[config.mk]
export PLATFORM = asap7
export DESIGN_NAME = seq_det_ctrl
export DESIGN_NICKNAME = d
export VERILOG_FILES = /design/src/rtl/seq_det_pkg.sv /design/src/rtl/det101_en.sv /design/src/rtl/seq_det_ctrl.sv
export SDC_FILE = /design/constraint.sdc
export NUM_CORES = 1
export LEC_CHECK = 0
export ABC_AREA = 1
export BUFFER_PORTS_ARGS = -buffer_cell BUFx2_ASAP7_75t_R
export CORE_ASPECT_RATIO = 1.2
export CORE_UTILIZATION = 35
export CORNER = WC
export DETAILED_ROUTE_END_ITERATION = 6
export GPL_ROUTABILITY_DRIVEN = 0
export HOLD_SLACK_MARGIN = 5.0
export PLACE_DENSITY = 0.6
export SLEW_MARGIN = 0
export SYNTH_ARGS = -nofsm -noshare
export SYNTH_HDL_FRONTEND = slang
export SYNTH_SLANG_ARGS = --single-unit
[constraint.sdc]
# times in ps, capacitances in fF
create_clock -name clk -period 392 [get_ports clk]
set_input_delay 78.4 -clock clk [delete_from_list [all_inputs] [get_ports clk]]
set_output_delay 78.4 -clock clk [all_outputs]
set_load 2 [all_outputs]
[src/rtl/seq_det_pkg.sv]
`default_nettype none
// ============================================================================
// Module      : seq_det_pkg
// Description : Shared encodings and default widths for the 101 sequence
//               detector frame controller and its detector datapath.
//               - ctrl_state_e : controller FSM (IDLE, LOAD, SHIFT, DONE)
//               - det_state_e  : Moore 101 detector states (S0..S3)
//               - DEF_*        : default DATA_W / LEN_W / CNT_W
// Revision    : 1.0 - initial release
// ============================================================================
package seq_det_pkg;

  localparam int DEF_DATA_W = 8;
  localparam int DEF_LEN_W  = 8;
  localparam int DEF_CNT_W  = 8;

  typedef enum logic [1:0] {
    ST_IDLE  = 2'd0,
    ST_LOAD  = 2'd1,
    ST_SHIFT = 2'd2,
    ST_DONE  = 2'd3
  } ctrl_state_e;

  typedef enum logic [1:0] {
    DET_S0 = 2'd0,
    DET_S1 = 2'd1,
    DET_S2 = 2'd2,
    DET_S3 = 2'd3
  } det_state_e;

endpackage
`default_nettype wire

[src/rtl/det101_en.sv]
`default_nettype none
// ============================================================================
// Module      : det101_en
// Description : Moore-type overlapping "101" detector with enable and
//               synchronous clear. State only advances while en is high, so
//               a pattern may straddle gaps in the serial stream.
// Ports       : clk   - clock, rising edge
//               reset - synchronous active-high reset (state -> S0)
//               clr   - synchronous clear (state -> S0)
//               en    - advance the detector this cycle
//               xin   - serial input bit
//               y     - high while in S3 (registered Moore output)
// Revision    : 1.0 - initial release
// ============================================================================
module det101_en
  import seq_det_pkg::*;
(
  input  logic clk,
  input  logic reset,
  input  logic clr,
  input  logic en,
  input  logic xin,
  output logic y
);

  det_state_e state_q, state_d;

  always_comb begin
    state_d = state_q;
    if (en) begin
      case (state_q)
        DET_S0:  state_d = xin ? DET_S1 : DET_S0;
        DET_S1:  state_d = xin ? DET_S1 : DET_S2;
        DET_S2:  state_d = xin ? DET_S3 : DET_S0;
        DET_S3:  state_d = xin ? DET_S1 : DET_S2;
        default: state_d = DET_S0;
      endcase
    end
  end

  always_ff @(posedge clk) begin
    if (reset || clr) begin
      state_q <= DET_S0;
    end else begin
      state_q <= state_d;
    end
  end

  assign y = (state_q == DET_S3);

endmodule
`default_nettype wire

[src/rtl/seq_det_ctrl.sv]
`default_nettype none
// ============================================================================
// Module      : seq_det_ctrl
// Description : Frame controller for a bit-serial 101 detector. Accepts
//               frame_len words over a valid/ready handshake, serializes each
//               MSB-first into det101_en and counts overlapping matches
//               (saturating). Pulses done for one cycle at end of frame.
// Ports       : clk, reset          - clock / synchronous active-high reset
//               start, frame_len    - begin frame (sampled in IDLE), length
//               in_valid, in_data   - producer word
//               in_ready            - high in LOAD
//               busy                - high outside IDLE
//               bit_out             - serial bit into the detector
//               det                 - detector output (state S3)
//               match_cnt           - match count of current / last frame
//               done                - one-cycle end-of-frame pulse
// Revision    : 1.0 - initial release
// ============================================================================
module seq_det_ctrl
  import seq_det_pkg::*;
#(
  parameter int DATA_W = DEF_DATA_W,
  parameter int LEN_W  = DEF_LEN_W,
  parameter int CNT_W  = DEF_CNT_W
) (
  input  logic              clk,
  input  logic              reset,
  input  logic              start,
  input  logic [LEN_W-1:0]  frame_len,
  input  logic              in_valid,
  input  logic [DATA_W-1:0] in_data,
  output logic              in_ready,
  output logic              busy,
  output logic              bit_out,
  output logic              det,
  output logic [CNT_W-1:0]  match_cnt,
  output logic              done
);

  localparam int                 IDX_W    = (DATA_W > 1) ? $clog2(DATA_W) : 1;
  localparam logic [IDX_W-1:0]   LAST_IDX = IDX_W'(DATA_W - 1);
  localparam logic [CNT_W-1:0]   CNT_MAX  = '1;

  ctrl_state_e        state_q, state_d;
  logic [DATA_W-1:0]  sr_q,    sr_d;
  logic [IDX_W-1:0]   idx_q,   idx_d;
  logic [LEN_W-1:0]   rem_q,   rem_d;
  logic [CNT_W-1:0]   cnt_q,   cnt_d;
  logic [1:0]         hist_q,  hist_d;

  logic w_start_acc;
  logic w_shift;
  logic w_bit;
  logic w_hit;

  assign w_start_acc = (state_q == ST_IDLE) && start;
  assign w_shift     = (state_q == ST_SHIFT);
  assign w_bit       = w_shift ? sr_q[DATA_W-1] : 1'b0;

  // The detector sits in S2 exactly when the last two enabled bits since the
  // last clear were 1 then 0, so a 1 arriving now moves it into S3. Tracking
  // those two bits locally gives the "next state is S3" condition on the same
  // edge without widening the detector's port list.
  assign w_hit = w_shift && w_bit && (hist_q == 2'b10);

  always_comb begin
    state_d = state_q;
    sr_d    = sr_q;
    idx_d   = idx_q;
    rem_d   = rem_q;
    cnt_d   = cnt_q;
    hist_d  = hist_q;
    case (state_q)
      ST_IDLE: begin
        if (start) begin
          rem_d   = frame_len;
          cnt_d   = '0;
          hist_d  = 2'b00;
          state_d = (frame_len == '0) ? ST_DONE : ST_LOAD;
        end
      end
      ST_LOAD: begin
        if (in_valid) begin
          sr_d    = in_data;
          idx_d   = '0;
          rem_d   = rem_q - LEN_W'(1);
          state_d = ST_SHIFT;
        end
      end
      ST_SHIFT: begin
        sr_d   = sr_q << 1;
        idx_d  = idx_q + IDX_W'(1);
        hist_d = {hist_q[0], w_bit};
        if (w_hit && (cnt_q != CNT_MAX)) begin
          cnt_d = cnt_q + CNT_W'(1);
        end
        if (idx_q == LAST_IDX) begin
          state_d = (rem_q != '0) ? ST_LOAD : ST_DONE;
        end
      end
      ST_DONE: begin
        state_d = ST_IDLE;
      end
      default: begin
        state_d = ST_IDLE;
      end
    endcase
  end

  always_ff @(posedge clk) begin
    if (reset) begin
      state_q <= ST_IDLE;
      sr_q    <= '0;
      idx_q   <= '0;
      rem_q   <= '0;
      cnt_q   <= '0;
      hist_q  <= 2'b00;
    end else begin
      state_q <= state_d;
      sr_q    <= sr_d;
      idx_q   <= idx_d;
      rem_q   <= rem_d;
      cnt_q   <= cnt_d;
      hist_q  <= hist_d;
    end
  end

  det101_en u_det (
    .clk   (clk),
    .reset (reset),
    .clr   (w_start_acc),
    .en    (w_shift),
    .xin   (w_bit),
    .y     (det)
  );

  assign in_ready  = (state_q == ST_LOAD);
  assign busy      = (state_q != ST_IDLE);
  assign bit_out   = w_bit;
  assign match_cnt = cnt_q;
  assign done      = (state_q == ST_DONE);

endmodule
`default_nettype wire

Word-level counts from Yosys, hierarchy flattened
Index checks and enable logic that the tools add are counted.
{ "totals": {"ff_bits": 33, "latchBits": 0, "input_bits": 20, "mem_count": 0, "romBits": 0, "mem_bits_rw": 0, "output_inout_bits": 13} }
{ "op_classes": {"mul": 0, "n_div": 0, "n_lt_le_gt_ge": 0, "n_bitwise": 0, "eq_ne": 13, "reduce_logical": 19, "add_sub_neg": 3, "mux": 23, "n_shift": 0} }
{ "ops": {"columns": ["operator", "count"], "rows": [
  ["8-bit one-hot mux with 2 select lines", 3],
  ["8-bit two-way mux", 5],
  ["2-bit two-way mux", 8],
  ["2-bit == test, second input constant", 5],
  ["3-bit AND reduction", 3],
  ["8-bit by 1-bit adder with 8-bit output, second input constant", 1],
  ["8-bit logical NOT", 1],
  ["8-bit != test, second input constant", 1],
  ["2-bit one-hot mux with 4 select lines", 1],
  ["2-bit nonzero test", 4],
  ["8-bit nonzero test", 1],
  ["8-bit by 1-bit subtractor with 8-bit output, second input constant", 1],
  ["2-bit one-hot mux with 3 select lines", 1],
  ["3-bit one-hot mux with 2 select lines", 1],
  ["2-bit by 1-bit == test with 1-bit output, second input constant", 2],
  ["1-bit logical AND", 4],
  ["2-bit logical NOT", 2],
  ["2-bit by 1-bit != test with 1-bit output, second input constant", 2],
  ["2-bit != test, second input constant", 2],
  ["2-bit one-hot mux with 2 select lines", 1],
  ["2-bit AND reduction", 2],
  ["3-bit by 1-bit adder with 3-bit output, second input constant", 1],
  ["3-bit == test, second input constant", 1],
  ["3-bit two-way mux", 1],
  ["other kinds (3)", 4]
]} }

Longest topological paths before layout
Gate-level depths: netlist of run 1.
{ "depth": {"word_depth": 7, "mapped_depth": 10} }

Cells and area by module
A second synthesis of run 1 with hierarchy kept.
{ "hier_totals": {"cells_unflattened": 259, "area_unflattened_um2": 30.851} }
{ "by_module_without_submodules": {"columns": ["module", "seq_area_each_um2", "cells_per_inst", "n_inst", "area_per_inst_um2"], "rows": [
  ["seq_det_ctrl", 9.040, 244, 1, 29.000],
  ["det101_en", 0.583, 15, 1, 1.852]
]} }

Least setup slack after synthesis of run 1
OpenSTA, ideal clock, no wires.
{ "synth_timing": {"kind": "register to register", "startpoint": "register cnt_q[0] (netlist: match_cnt[0])", "endpoint": "register cnt_q[6] (netlist: match_cnt[6])", "required_time_ps": 362.0, "n_path_buf": 0, "arrival_time_ps": 330.1, "path_stages_with_launch": 7, "synth_period_minus_slack_ps": 360.1, "setup_slack_ps": 31.9, "cell_sequence": "DFFHQNx1 -> NOR2x1 -> NAND2x1 -> NOR2x1 -> OAI21x1 -> AOI21x1 -> NOR2x1"} }
{ "synth_between": {"elab_chain_cells": 4} }
{ "synth_lines": {"columns": ["element", "line", "text"], "rows": [
  ["start, declared", "seq_det_ctrl.sv:48", "logic [CNT_W-1:0] cnt_q, cnt_d;"],
  ["start signal, assigned", "seq_det_ctrl.sv:123", "cnt_q <= cnt_d;"],
  ["branches (longest 4 deep; another with 8-bit by 1-bit adder with 8-bit output)", null, null]
]} }
Several ways; the timed one is not identified. The select of a mux whose other input is x is not followed.
A chain may end at the register's enable or synchronous reset.

Final worst setup path of run 1
{ "layout_timing": {"startpoint": "register state_q[1]", "endpoint": "output port busy"} }
{ "layout_between": {"elab_chain_cells": 1} }
{ "layout_lines": {"columns": ["element", "line", "text"], "rows": [
  ["start, declared", "seq_det_ctrl.sv:44", "ctrl_state_e state_q, state_d;"],
  ["start signal, assigned", "seq_det_ctrl.sv:119", "state_q <= state_d;"],
  ["2-bit nonzero test", "seq_det_ctrl.sv:138", "assign busy = (state_q != ST_IDLE);"],
  ["end, declared", "seq_det_ctrl.sv:33", "output logic busy,"]
]} }
Every way passes these cells.

==> impl_metrics.csv, run 1 <==
group,metric,value,unit
status,status,"finished with violations",
status,violations,"setup timing",
drt,drc,0,
critical_path,r2r_start,"state_q[1]",
critical_path,crit_type,"flip-flop to output pin",
power_and_ir_drop,p_per_area,8590,nW/µm²
synth,post_synth_fa_ha_maj_area_fraction,0,%
power_and_ir_drop,power_leakage,460,nW
timing,grt_setup_unrepaired,"true",
run,max-cap-violations,0,
timing,drv_slew,0,
synth,yosysTopAreaCell,"DFFHQNx1",
critical_path,startpoint_type,"flip-flop",
timing,tightest_slew,134,ps
cts,cts_tree,"built",
drt,drt_iter0_markers,33,
die,ioPinCount,33,
global_route,grt_pass1_wl,931,µm
timing,setup_violations,1,
synth,ys.flop_type,"DFFHQNx1",
critical_path,critPathMaxFanout,4,
cts,clk_pin_slew,50,ps
timing,setup_slack,-5.05,ps
drt,wl_per_cell,1.46,µm
hold_path,min_to,"match_cnt[2]",
final_layout,final_core_util,44.8,%
synth,synth_area_per_cell,0.120,µm²
placed_design,place_hpwl,436,µm
synth,post-synth-top-count-cell,"DFFHQNx1",
drt,first_pass_iters,2,
synth,ys_ff_latch,33,
synth,synth_nets,278,
drt,ant_nets,0,
die,die-width,10.6,µm
final_layout,drive_gt1_share,35.4,%
synth,async_flop_share,0,%
cts,htreeDepth,2,
cts,clock-sinks,33,
synth,syn-cell-area,30.9,µm²
synth,post_synth_most_frequent_cells,"DFFHQNx1 (33), NOR2x1 (32), AOI21x1 (31), INVx1 (31), NAND2x1 (28)",
synth,yosysUniqueCellTypes,29,
timing,hold_viol,0,
drt,vias,2246,
critical_path,rr_endpoint,"rem_q[0]",
die,core_area,85.2,µm²
global_route,grt.total_usage,5.55,%
drt,routed_wl,569,µm
critical_path,r2r_cells,8,
drt,detail_route.vias_per_cell,5.76,
synth,ys_seq_area_share,31.1,%
timing,period_needed,397,ps
cts,cts_buffers,5,
critical_path,cp.arrival,319,ps
die,initial_core_util,36.3,%
synth,synth-simple-area-share,28.3,%
final_layout,area_growth,23.4,%
cts,insertion_delay,77,ps
timing,fin_crit_sh,101,%
global_route,grt_overflow,0,
synth,synth_compound_area_share,29.6,%
die,dieArea,130,µm²
power_and_ir_drop,ir_drop,1.93,mV
final_layout,num_antenna_cells,0,
hold_path,min-delay-start,"reset",
synth,synth_top_area_share,31.1,%
final_layout,fillers,486,
placed_design,numPortBuffers,32,
synth,yosysWarningCount,1,
final_layout,final_nets,336,
cts,clk_path_buf_depth,2,
global_route,grt_max_degree,19,
critical_path,r2r_setup_slack,8,ps
timing,relSlewSlack,58.1,%
timing,final.setup_skew,7.03,ps
global_route,grt_pass1_vias,2143,
hold_path,hp-class,"input port to flip-flop",
die,rows,37,
hold_path,hold_depth,2,
die,die_h,12.3,µm
synth,synthCells,258,
critical_path,cp_data_required_time,314,ps
critical_path,crit_path_end_kind,"output pin",
synth,synth_comb_area_leader,"compound AO/OA/AOI/OAI gates",
placed_design,preCtsSetupSlack,-0.00222,ps
synth,synth_xor_xnor_area_share,1.56,%
timing,max_freq,2.52,GHz
cts,root_buffer,"BUFx2",
synth,synth_area_leaders,"DFFHQNx1 (31%), AOI21x1 (12%), NOR2x1 (9.0%), NAND2x1 (7.9%), AO21x1 (7.4%)",
## worst max-delay path by stage
stage,from,to,slack [ps],cells past startpoint
after CTS,state_q[1],busy,-8,4
final,state_q[1],busy,-5,4
after global routing,state_q[1],busy,-20,4
after floorplan,match_cnt[0],match_cnt[6],32,6
after global placement,state_q[1],match_cnt[2],-1,7
after detailed placement,state_q[1],match_cnt[3],-0.002,7
## cells in the final DEF, fill, tap and decap left out, types with 10 or more instances in the layout
master / Yosys / routed
BUFx2: 5 / 53
NOR2x1: 32 / 32
DFFHQNx1: 33 / 32
AOI21x1: 31 / 31
INVx1: 31 / 28
NAND2x1: 28 / 28
AO21x1: 26 / 26
OA21x2: 13 / 13
BUFx6f: 2 / 10
## state kept, by name, indices dropped and copies added, names as in the netlist
register and count:
rem_q 8, hist_q 2, sr_q 8, idx_q 3, match_cnt 8, state_q 2
u_det.state_q 2
## final cells by class
class | instances | area (µm²) | share of cell area (%)
clock buffers | 6 | 0.569 | 1.49
clock inverters | 1 | 0.0729 | 0.191
inverters | 37 | 1.98 | 5.19
multi-input cells | 178 | 18.5 | 48.5
flip-flops and latches | 33 | 9.64 | 25.2
well taps | 74 | 2.16 | 5.65
repair buffers | 61 | 5.22 | 13.7
## per-layer routing
metal | routed length (µm) | share of wire, % | GRT usage [%] | vias to the layer above
M7 | 0 | 0 | 0 | -
M6 | 0 | 0 | 0 | 0
M5 | 16 | 2.8 | 1.78 | 0
M4 | 40 | 7.0 | 1.88 | 17
M3 | 282 | 50 | 11.5 | 80
M2 | 230 | 40 | 11.7 | 1199
M1 | - | - | - | 950
## through the flow
step	total power, mW	hold slack (ps)	cell area [µm²]	std cells	setup TNS (ps)
after global routing	0.341	17.9	38.2	390	-66.9
after floorplan	0.244	83.9	30.9	258	0
after detailed placement	0.258	87.2	35.2	364	-0.00222
final	0.328	21.5	38.2	390	-5.05
after CTS	0.320	19.7	37.2	379	-19.6
after global placement	0.257	87.6	35.2	364	-2.56
## what timing repair did
action	CTS	global route
gates resized for setup	28	7
endpoints found under the setup margin	10	23
pin swaps	3	7
hold buffers	0	0
setup buffers	8	11
## kinds of logic after synthesis
| kind of cell | Yosys count |
|---|---|
| AOI/OAI and AO/OA | 85 |
| xor gates and xnor gates | 3 |
| buffers and inverters | 47 |
| DFF | 33 |
| and+or+nand+nor | 90 |
## where the power goes
group | internal [mW] | switching (mW) | total (mW)
logic | 0.0767 | 0.0890 | 0.166
clock network | 0.0195 | 0.0273 | 0.0467
registers | 0.102 | 0.0126 | 0.115
total | 0.199 | 0.129 | 0.328
## critical path, stage by stage (launching register included)
cell and delay [ps]:
DFFHQNx2 115, BUFx6f 43, BUFx6f 28, NAND2x2 23
BUFx6f 31
Note: power is estimated with default switching activity, not from simulation.
==> inputs of run 2 (changes only) <==
--- a/config.mk
+++ b/config.mk
@@ -6,15 +6,17 @@
 export NUM_CORES = 1
 export LEC_CHECK = 0
 export ABC_AREA = 1
+export ABC_CLOCK_PERIOD_IN_PS = 392
 export BUFFER_PORTS_ARGS = -buffer_cell BUFx2_ASAP7_75t_R
 export CORE_ASPECT_RATIO = 1.2
 export CORE_UTILIZATION = 35
 export CORNER = WC
 export DETAILED_ROUTE_END_ITERATION = 6
 export GPL_ROUTABILITY_DRIVEN = 0
-export HOLD_SLACK_MARGIN = 5.0
 export PLACE_DENSITY = 0.6
 export SLEW_MARGIN = 0
 export SYNTH_ARGS = -nofsm -noshare
 export SYNTH_HDL_FRONTEND = slang
+export SYNTH_HIERARCHICAL = 1
+export SYNTH_MINIMUM_KEEP_SIZE = 0
 export SYNTH_SLANG_ARGS = --single-unit
==> run 2 against run 1 <==
Effect of this change: combinational power rose by 40%; clock skew fell by 0.27 ps; via count down 3.6%; hold slack better by 13 ps; largest power group unchanged; synthesized cell count rose by 0.39%; wire length decreased by 4.7%; maximum frequency increased by 0.40%; power up 28%; utilization shrank 0.19 points; the run still ends with setup timing unresolved.
==> impl_metrics.csv, run 2 <==
group,metric,value,unit
critical_path,r2r_cells,8,
synth,syn-cell-area,30.9,µm²
power_and_ir_drop,p_per_area,11000,nW/µm²
global_route,grt_overflow,0,
drt,detail_route.vias_per_cell,5.55,
synth,async_flop_share,0,%
status,status,"finished with violations",
hold_path,hold_depth,3,
timing,grt_setup_unrepaired,"true",
synth,yosysTopAreaCell,"DFFHQNx1",
power_and_ir_drop,switching_share,40.2,%
drt,drt_iter0_markers,27,
global_route,grt_pass1_vias,2097,
drt,vias,2166,
synth,synth_nets,279,
final_layout,final_nets,335,
synth,yosysWarningCount,33,
status,violations,"setup timing",
synth,post-synth-top-count-cell,"NOR2x1",
critical_path,r2r_setup_slack,14,ps
final_layout,layout_common_cells,"BUFx2 (57), NOR2x1 (35), DFFHQNx1 (33)",
cts,insertion_delay,76,ps
critical_path,cp.depth,3,
synth,post_synth_most_frequent_cells,"NOR2x1 (35), DFFHQNx1 (33), NAND2x1 (32)",
final_layout,layout.cells.most_common,"BUFx2",
synth,synthCells,259,
critical_path,critical_path.max_stage_delay,123,ps
synth,synth_top_area_share,31.2,%
die,die_h,12.3,µm
placed_design,place_hpwl,425,µm
die,core_area,85.2,µm²
final_layout,area_growth,23.2,%
drt,drc,0,
timing,finalSetupTns,-5.45,ps
cts,root_buffer,"BUFx2",
power_and_ir_drop,ir_drop,2.63,mV
critical_path,critPathMaxFanout,4,
power_and_ir_drop,power.total,0.420,mW
drt,ant_nets,0,
critical_path,crit_chain,"NAND2x1 -> BUFx3 -> BUFx6f",
timing,setup_slack,-3.48,ps
power_and_ir_drop,p_switching,0.169,mW
global_route,grt_pass1_wl,893,µm
critical_path,crit_path_end_kind,"output pin",
drt,first_pass_iters,3,
power_and_ir_drop,power_leakage,461,nW
synth,synth_area_per_cell,0.119,µm²
critical_path,critical-path-slowest-cell,"DFFHQNx1",
synth,ys_seq_area_share,31.2,%
critical_path,rr_endpoint,"match_cnt[4]",
power_and_ir_drop,power_frac_seq,31.9,%
final_layout,drive_gt1_share,39.2,%
critical_path,startpoint_type,"flip-flop",
critical_path,cp.arrival,317,ps
timing,tightest_slew,141,ps
die,rows,37,
critical_path,worst-path-buf-inv,2,
timing,holdWs,34.1,ps
placed_design,numPortBuffers,32,
drt,routed_wl,542,µm
power_and_ir_drop,p_comb_share,55.6,%
timing,fin_crit_sh,101,%
cts,htreeDepth,2,
cts,clock-sinks,33,
final_layout,num_antenna_cells,0,
synth,yosysUniqueCellTypes,29,
global_route,grt.total_usage,5.30,%
hold_path,min-delay-start,"frame_len[6]",
critical_path,cp_top_family,"flip-flops",
cts,clk_path_buf_depth,2,
placed_design,preCtsSetupSlack,0.678,ps
die,dieArea,130,µm²
die,die-width,10.6,µm
power_and_ir_drop,clkPwrFrac,12.5,%
timing,final.setup_skew,6.77,ps
die,ioPinCount,33,
hold_path,hp-class,"input port to flip-flop",
timing,period_needed,395,ps
timing,hold_viol,0,
timing,max_freq,2.53,GHz
cts,cts_buffers,5,
global_route,grt_max_degree,19,
cts,hold_buffers,0,
power_and_ir_drop,internal_power,0.250,mW
critical_path,crit_type,"flip-flop to output pin",
run,max-cap-violations,0,
timing,setup_violations,2,
critical_path,cp_data_required_time,314,ps
drt,wl_per_cell,1.39,µm
cts,clk_pin_slew,50,ps
critical_path,r2r_start,"state_q[0]",
cts,cts_tree,"built",
synth,synth_area_leaders,"DFFHQNx1 (31%), NOR2x1 (9.9%), NAND2x1 (9.1%), AOI21x1 (8.3%), AO21x1 (6.0%)",
synth,ys_ff_latch,33,
timing,drv_slew,0,
die,initial_core_util,36.2,%
synth,ys.flop_type,"DFFHQNx1",
hold_path,min_to,"rem_q[6]",
timing,relSlewSlack,56.1,%
[run 2: cell type report]
type,instances,area [µm²]
inverters,31,1.60
repair buffers,65,5.51
multi-input cells,179,18.3
clock buffers,8,0.802
well taps,74,2.16
fillers,454,47.2
flip-flops and latches,33,9.62
[run 2: worst max-delay path by stage]
stage,start,to,slack [ps]
5_1_grt,state_q[0],busy,-19
2_1_floorplan,state_q[1],match_cnt[0],-24
6_report,state_q[0],busy,-3
4_1_cts,state_q[0],busy,-13
3_5_place_dp,state_q[1],sr_q[3],0.7
3_3_place_gp,state_q[1],sr_q[7],7
[run 2: layer usage]
metal	up-vias	global-route usage, %	routed length (µm)
M1	944	-	-
M2	1113	11.2	224
M3	93	10.5	249
M4	16	2.32	49
M5	0	1.84	19
M6	0	0	0
M7	-	0	0
[run 2: worst reg2reg max path, stage by stage, from the launching register on]
cell,delay (ps)
DFFHQNx1,123
NAND2x2,53
NOR2x2,31
NAND2x1,29
INVx1,19
AOI21x1,26
BUFx3,41
NAND2x1,17
AOI21x1,18
[run 2: per-stage QoR]
stage / cells / utilization, % / area [µm²]
floorplan: 259 / - / 30.9
global placement: 367 / 41.7 / 35.6
CTS: 379 / 43.5 / 37.1
detailed placement: 367 / 41.7 / 35.6
global route: 390 / 44.6 / 38.0
finish: 390 / 44.6 / 38.0
[run 2: power by group through the flow]
stage	combinational, mW	sequential [mW]	clock, mW
after floorplan	0.181	0.139	0
after global placement	0.207	0.139	0
after detailed placement	0.208	0.139	0
after CTS	0.221	0.134	0.0531
after global routing	0.246	0.135	0.0554
final	0.233	0.134	0.0526
[run 2: timing repair]
action | 4_1_cts | 5_1_grt
cloned | 0 | 0
setup endpoints to repair | 13 | 16
pin swaps | 2 | 6
setup buffers | 4 | 11
gates resized for setup | 10 | 3
[run 2: cells by family after synthesis]
| logic type | Yosys count | share of synthesized area, % |
|---|---|---|
| AND/OR/NAND/NOR | 103 | 32.4 |
| buffers and inverters | 47 | 9.45 |
| flip-flops | 33 | 31.2 |
| XOR/XNOR | 2 | 1.04 |
| AO/OA/AOI/OAI | 74 | 25.9 |
==> inputs of run 3 (changes only) <==
--- a/config.mk
+++ b/config.mk
@@ -9,11 +9,12 @@
 export ABC_CLOCK_PERIOD_IN_PS = 392
 export BUFFER_PORTS_ARGS = -buffer_cell BUFx2_ASAP7_75t_R
 export CORE_ASPECT_RATIO = 1.2
-export CORE_UTILIZATION = 35
+export CORE_MARGIN = 1
+export CORE_UTILIZATION = 40
 export CORNER = WC
 export DETAILED_ROUTE_END_ITERATION = 6
 export GPL_ROUTABILITY_DRIVEN = 0
-export PLACE_DENSITY = 0.6
+export PLACE_DENSITY = 0.66
 export SLEW_MARGIN = 0
 export SYNTH_ARGS = -nofsm -noshare
 export SYNTH_HDL_FRONTEND = slang
==> run 3 against run 2 <==
Effect of this change: the flow still finishes with violations (setup timing); critical path depth rose by 2; via count about the same; cell area shrank 1.7%; largest power group unchanged; register-to-register slack about the same; final cell count shrank 2.1%; largest cell class unchanged; sequential cell count is the same; global-route usage increased by 0.88 points; maximum frequency decreased by 1.1%; combinational power hardly changed.
==> impl_metrics.csv, run 3 (synthesis gave the netlist of run 2 again) <==
group,metric,value,unit
status,violations,"setup timing",
placed_design,numPortBuffers,32,
drt,detail_route.vias_per_cell,5.67,
global_route,grt_pass1_wl,931,µm
drt,wl_per_cell,1.41,µm
drt,m3WireLength,257,µm
cts,root_buffer,"BUFx2",
die,core_area,75.0,µm²
power_and_ir_drop,ir_drop,2.19,mV
timing,finalSetupTns,-7.90,ps
die,initial_core_util,41.1,%
run,max-cap-violations,0,
placed_design,preCtsSetupSlack,1.58,ps
timing,hold_viol,0,
global_route,grt.total_usage,6.18,%
final_layout,area_growth,21.1,%
placed_design,dpl_cell_area,35.1,µm²
cts,clock-sinks,33,
timing,period_needed,400,ps
final_layout,design_area,37.4,µm²
critical_path,critPathMaxFanout,3,
status,status,"finished with violations",
die,dieArea,116,µm²
power_and_ir_drop,p_per_area,11000,nW/µm²
final_layout,num_antenna_cells,0,
drt,drc,0,
timing,setup_slack,-7.90,ps
cts,clk_pin_slew,54,ps
timing,final.setup_skew,10.8,ps
cts,cts_buffers,5,
global_route,grt_overflow,0,
drt,vias,2167,
final_layout,fillers,425,
power_and_ir_drop,power_leakage,448,nW
final_layout,final_core_util,49.8,%
timing,max_freq,2.50,GHz
cts,clk_path_buf_depth,2,
die,die-width,10.0,µm
global_route,grt_max_degree,19,
drt,routed_wl,539,µm
timing,setup_violations,1,
placed_design,place_hpwl,412,µm
drt,first_pass_iters,2,
cts,htreeDepth,2,
critical_path,startpoint_type,"flip-flop",
final_layout,layout_common_cells,"BUFx2 (53), NOR2x1 (35), DFFHQNx1 (33)",
global_route,grt_pass1_vias,2178,
die,ioPinCount,33,
die,rows,35,
final_layout,layout.cells.most_common,"BUFx2",
critical_path,crit_path_end_kind,"output pin",
final_layout,final_nets,331,
critical_path,crit_type,"flip-flop to output pin",
timing,relSlewSlack,57.7,%
critical_path,cp.arrival,322,ps
timing,drv_slew,0,
cts,hold_buffers,0,
timing,holdWs,30.2,ps
final_layout,drive_gt1_share,38.8,%
die,die_h,11.6,µm
timing,tightest_slew,136,ps
drt,ant_nets,0,
cts,insertion_delay,79,ps
timing,grt_setup_unrepaired,"true",
hold_path,hp-class,"input port to flip-flop",
critical_path,cp_data_required_time,314,ps
cts,cts_tree,"built",
drt,drt_iter0_markers,58,
drt,wl_m2,222,µm
drt,wl_m4,36,µm
timing,fin_crit_sh,102,%
-- run 3: stage by stage --
stage | power, mW | instances
after floorplan | 0.320 | 259
after global placement | 0.341 | 361
after detailed placement | 0.342 | 361
after CTS | 0.403 | 375
after global routing | 0.428 | 382
final | 0.410 | 382
-- run 3: what timing repair did --
item / in CTS / in global routing
resized for setup: 21 / 1
pin swaps: 3 / 4
setup endpoints to repair: 14 / 22
setup buffers: 7 / 7
-- run 3: power by group --
group          internal [mW]  switching (mW)  total (mW)
Sequential             0.115          0.0175       0.132
Clock                 0.0166          0.0271      0.0436
Combinational          0.107           0.126       0.234
-- run 3: final cells by class --
type	count	area, µm²	area share (%)
Clock buffer	7	0.554	1.48
Clock inverter	1	0.0729	0.195
Inverter	31	1.60	4.29
Multi-Input combinational cell	179	18.4	49.2
Sequential cell	33	9.62	25.8
Tap cell	70	2.04	5.46
Timing Repair Buffer	61	5.09	13.6
-- run 3: worst paths after layout --
check                from            to  slack [ps]  depth (start not counted)
max            state_q[1]          busy          -8                          5
min          frame_len[3]      rem_q[3]          30                          3
max reg2reg    state_q[0]      rem_q[6]          15                          9
min reg2reg  match_cnt[7]  match_cnt[7]          91                          1
-- run 3: critical path: stages (launching register included) --
cell and delay (ps):
DFFHQNx1 97, BUFx3 43, BUFx6f 29, NAND2x2 21, BUFx6f 30, BUFx6f 22
-- run 3: routing by layer --
metal	global-route usage [%]	part of all wire [%]	up-vias
M1	-	-	936
M2	14.0	41	1142
M3	11.5	48	68
M4	2.50	6.7	21
M5	2.33	4.3	0
M6	0	0	0
M7	0	0	-
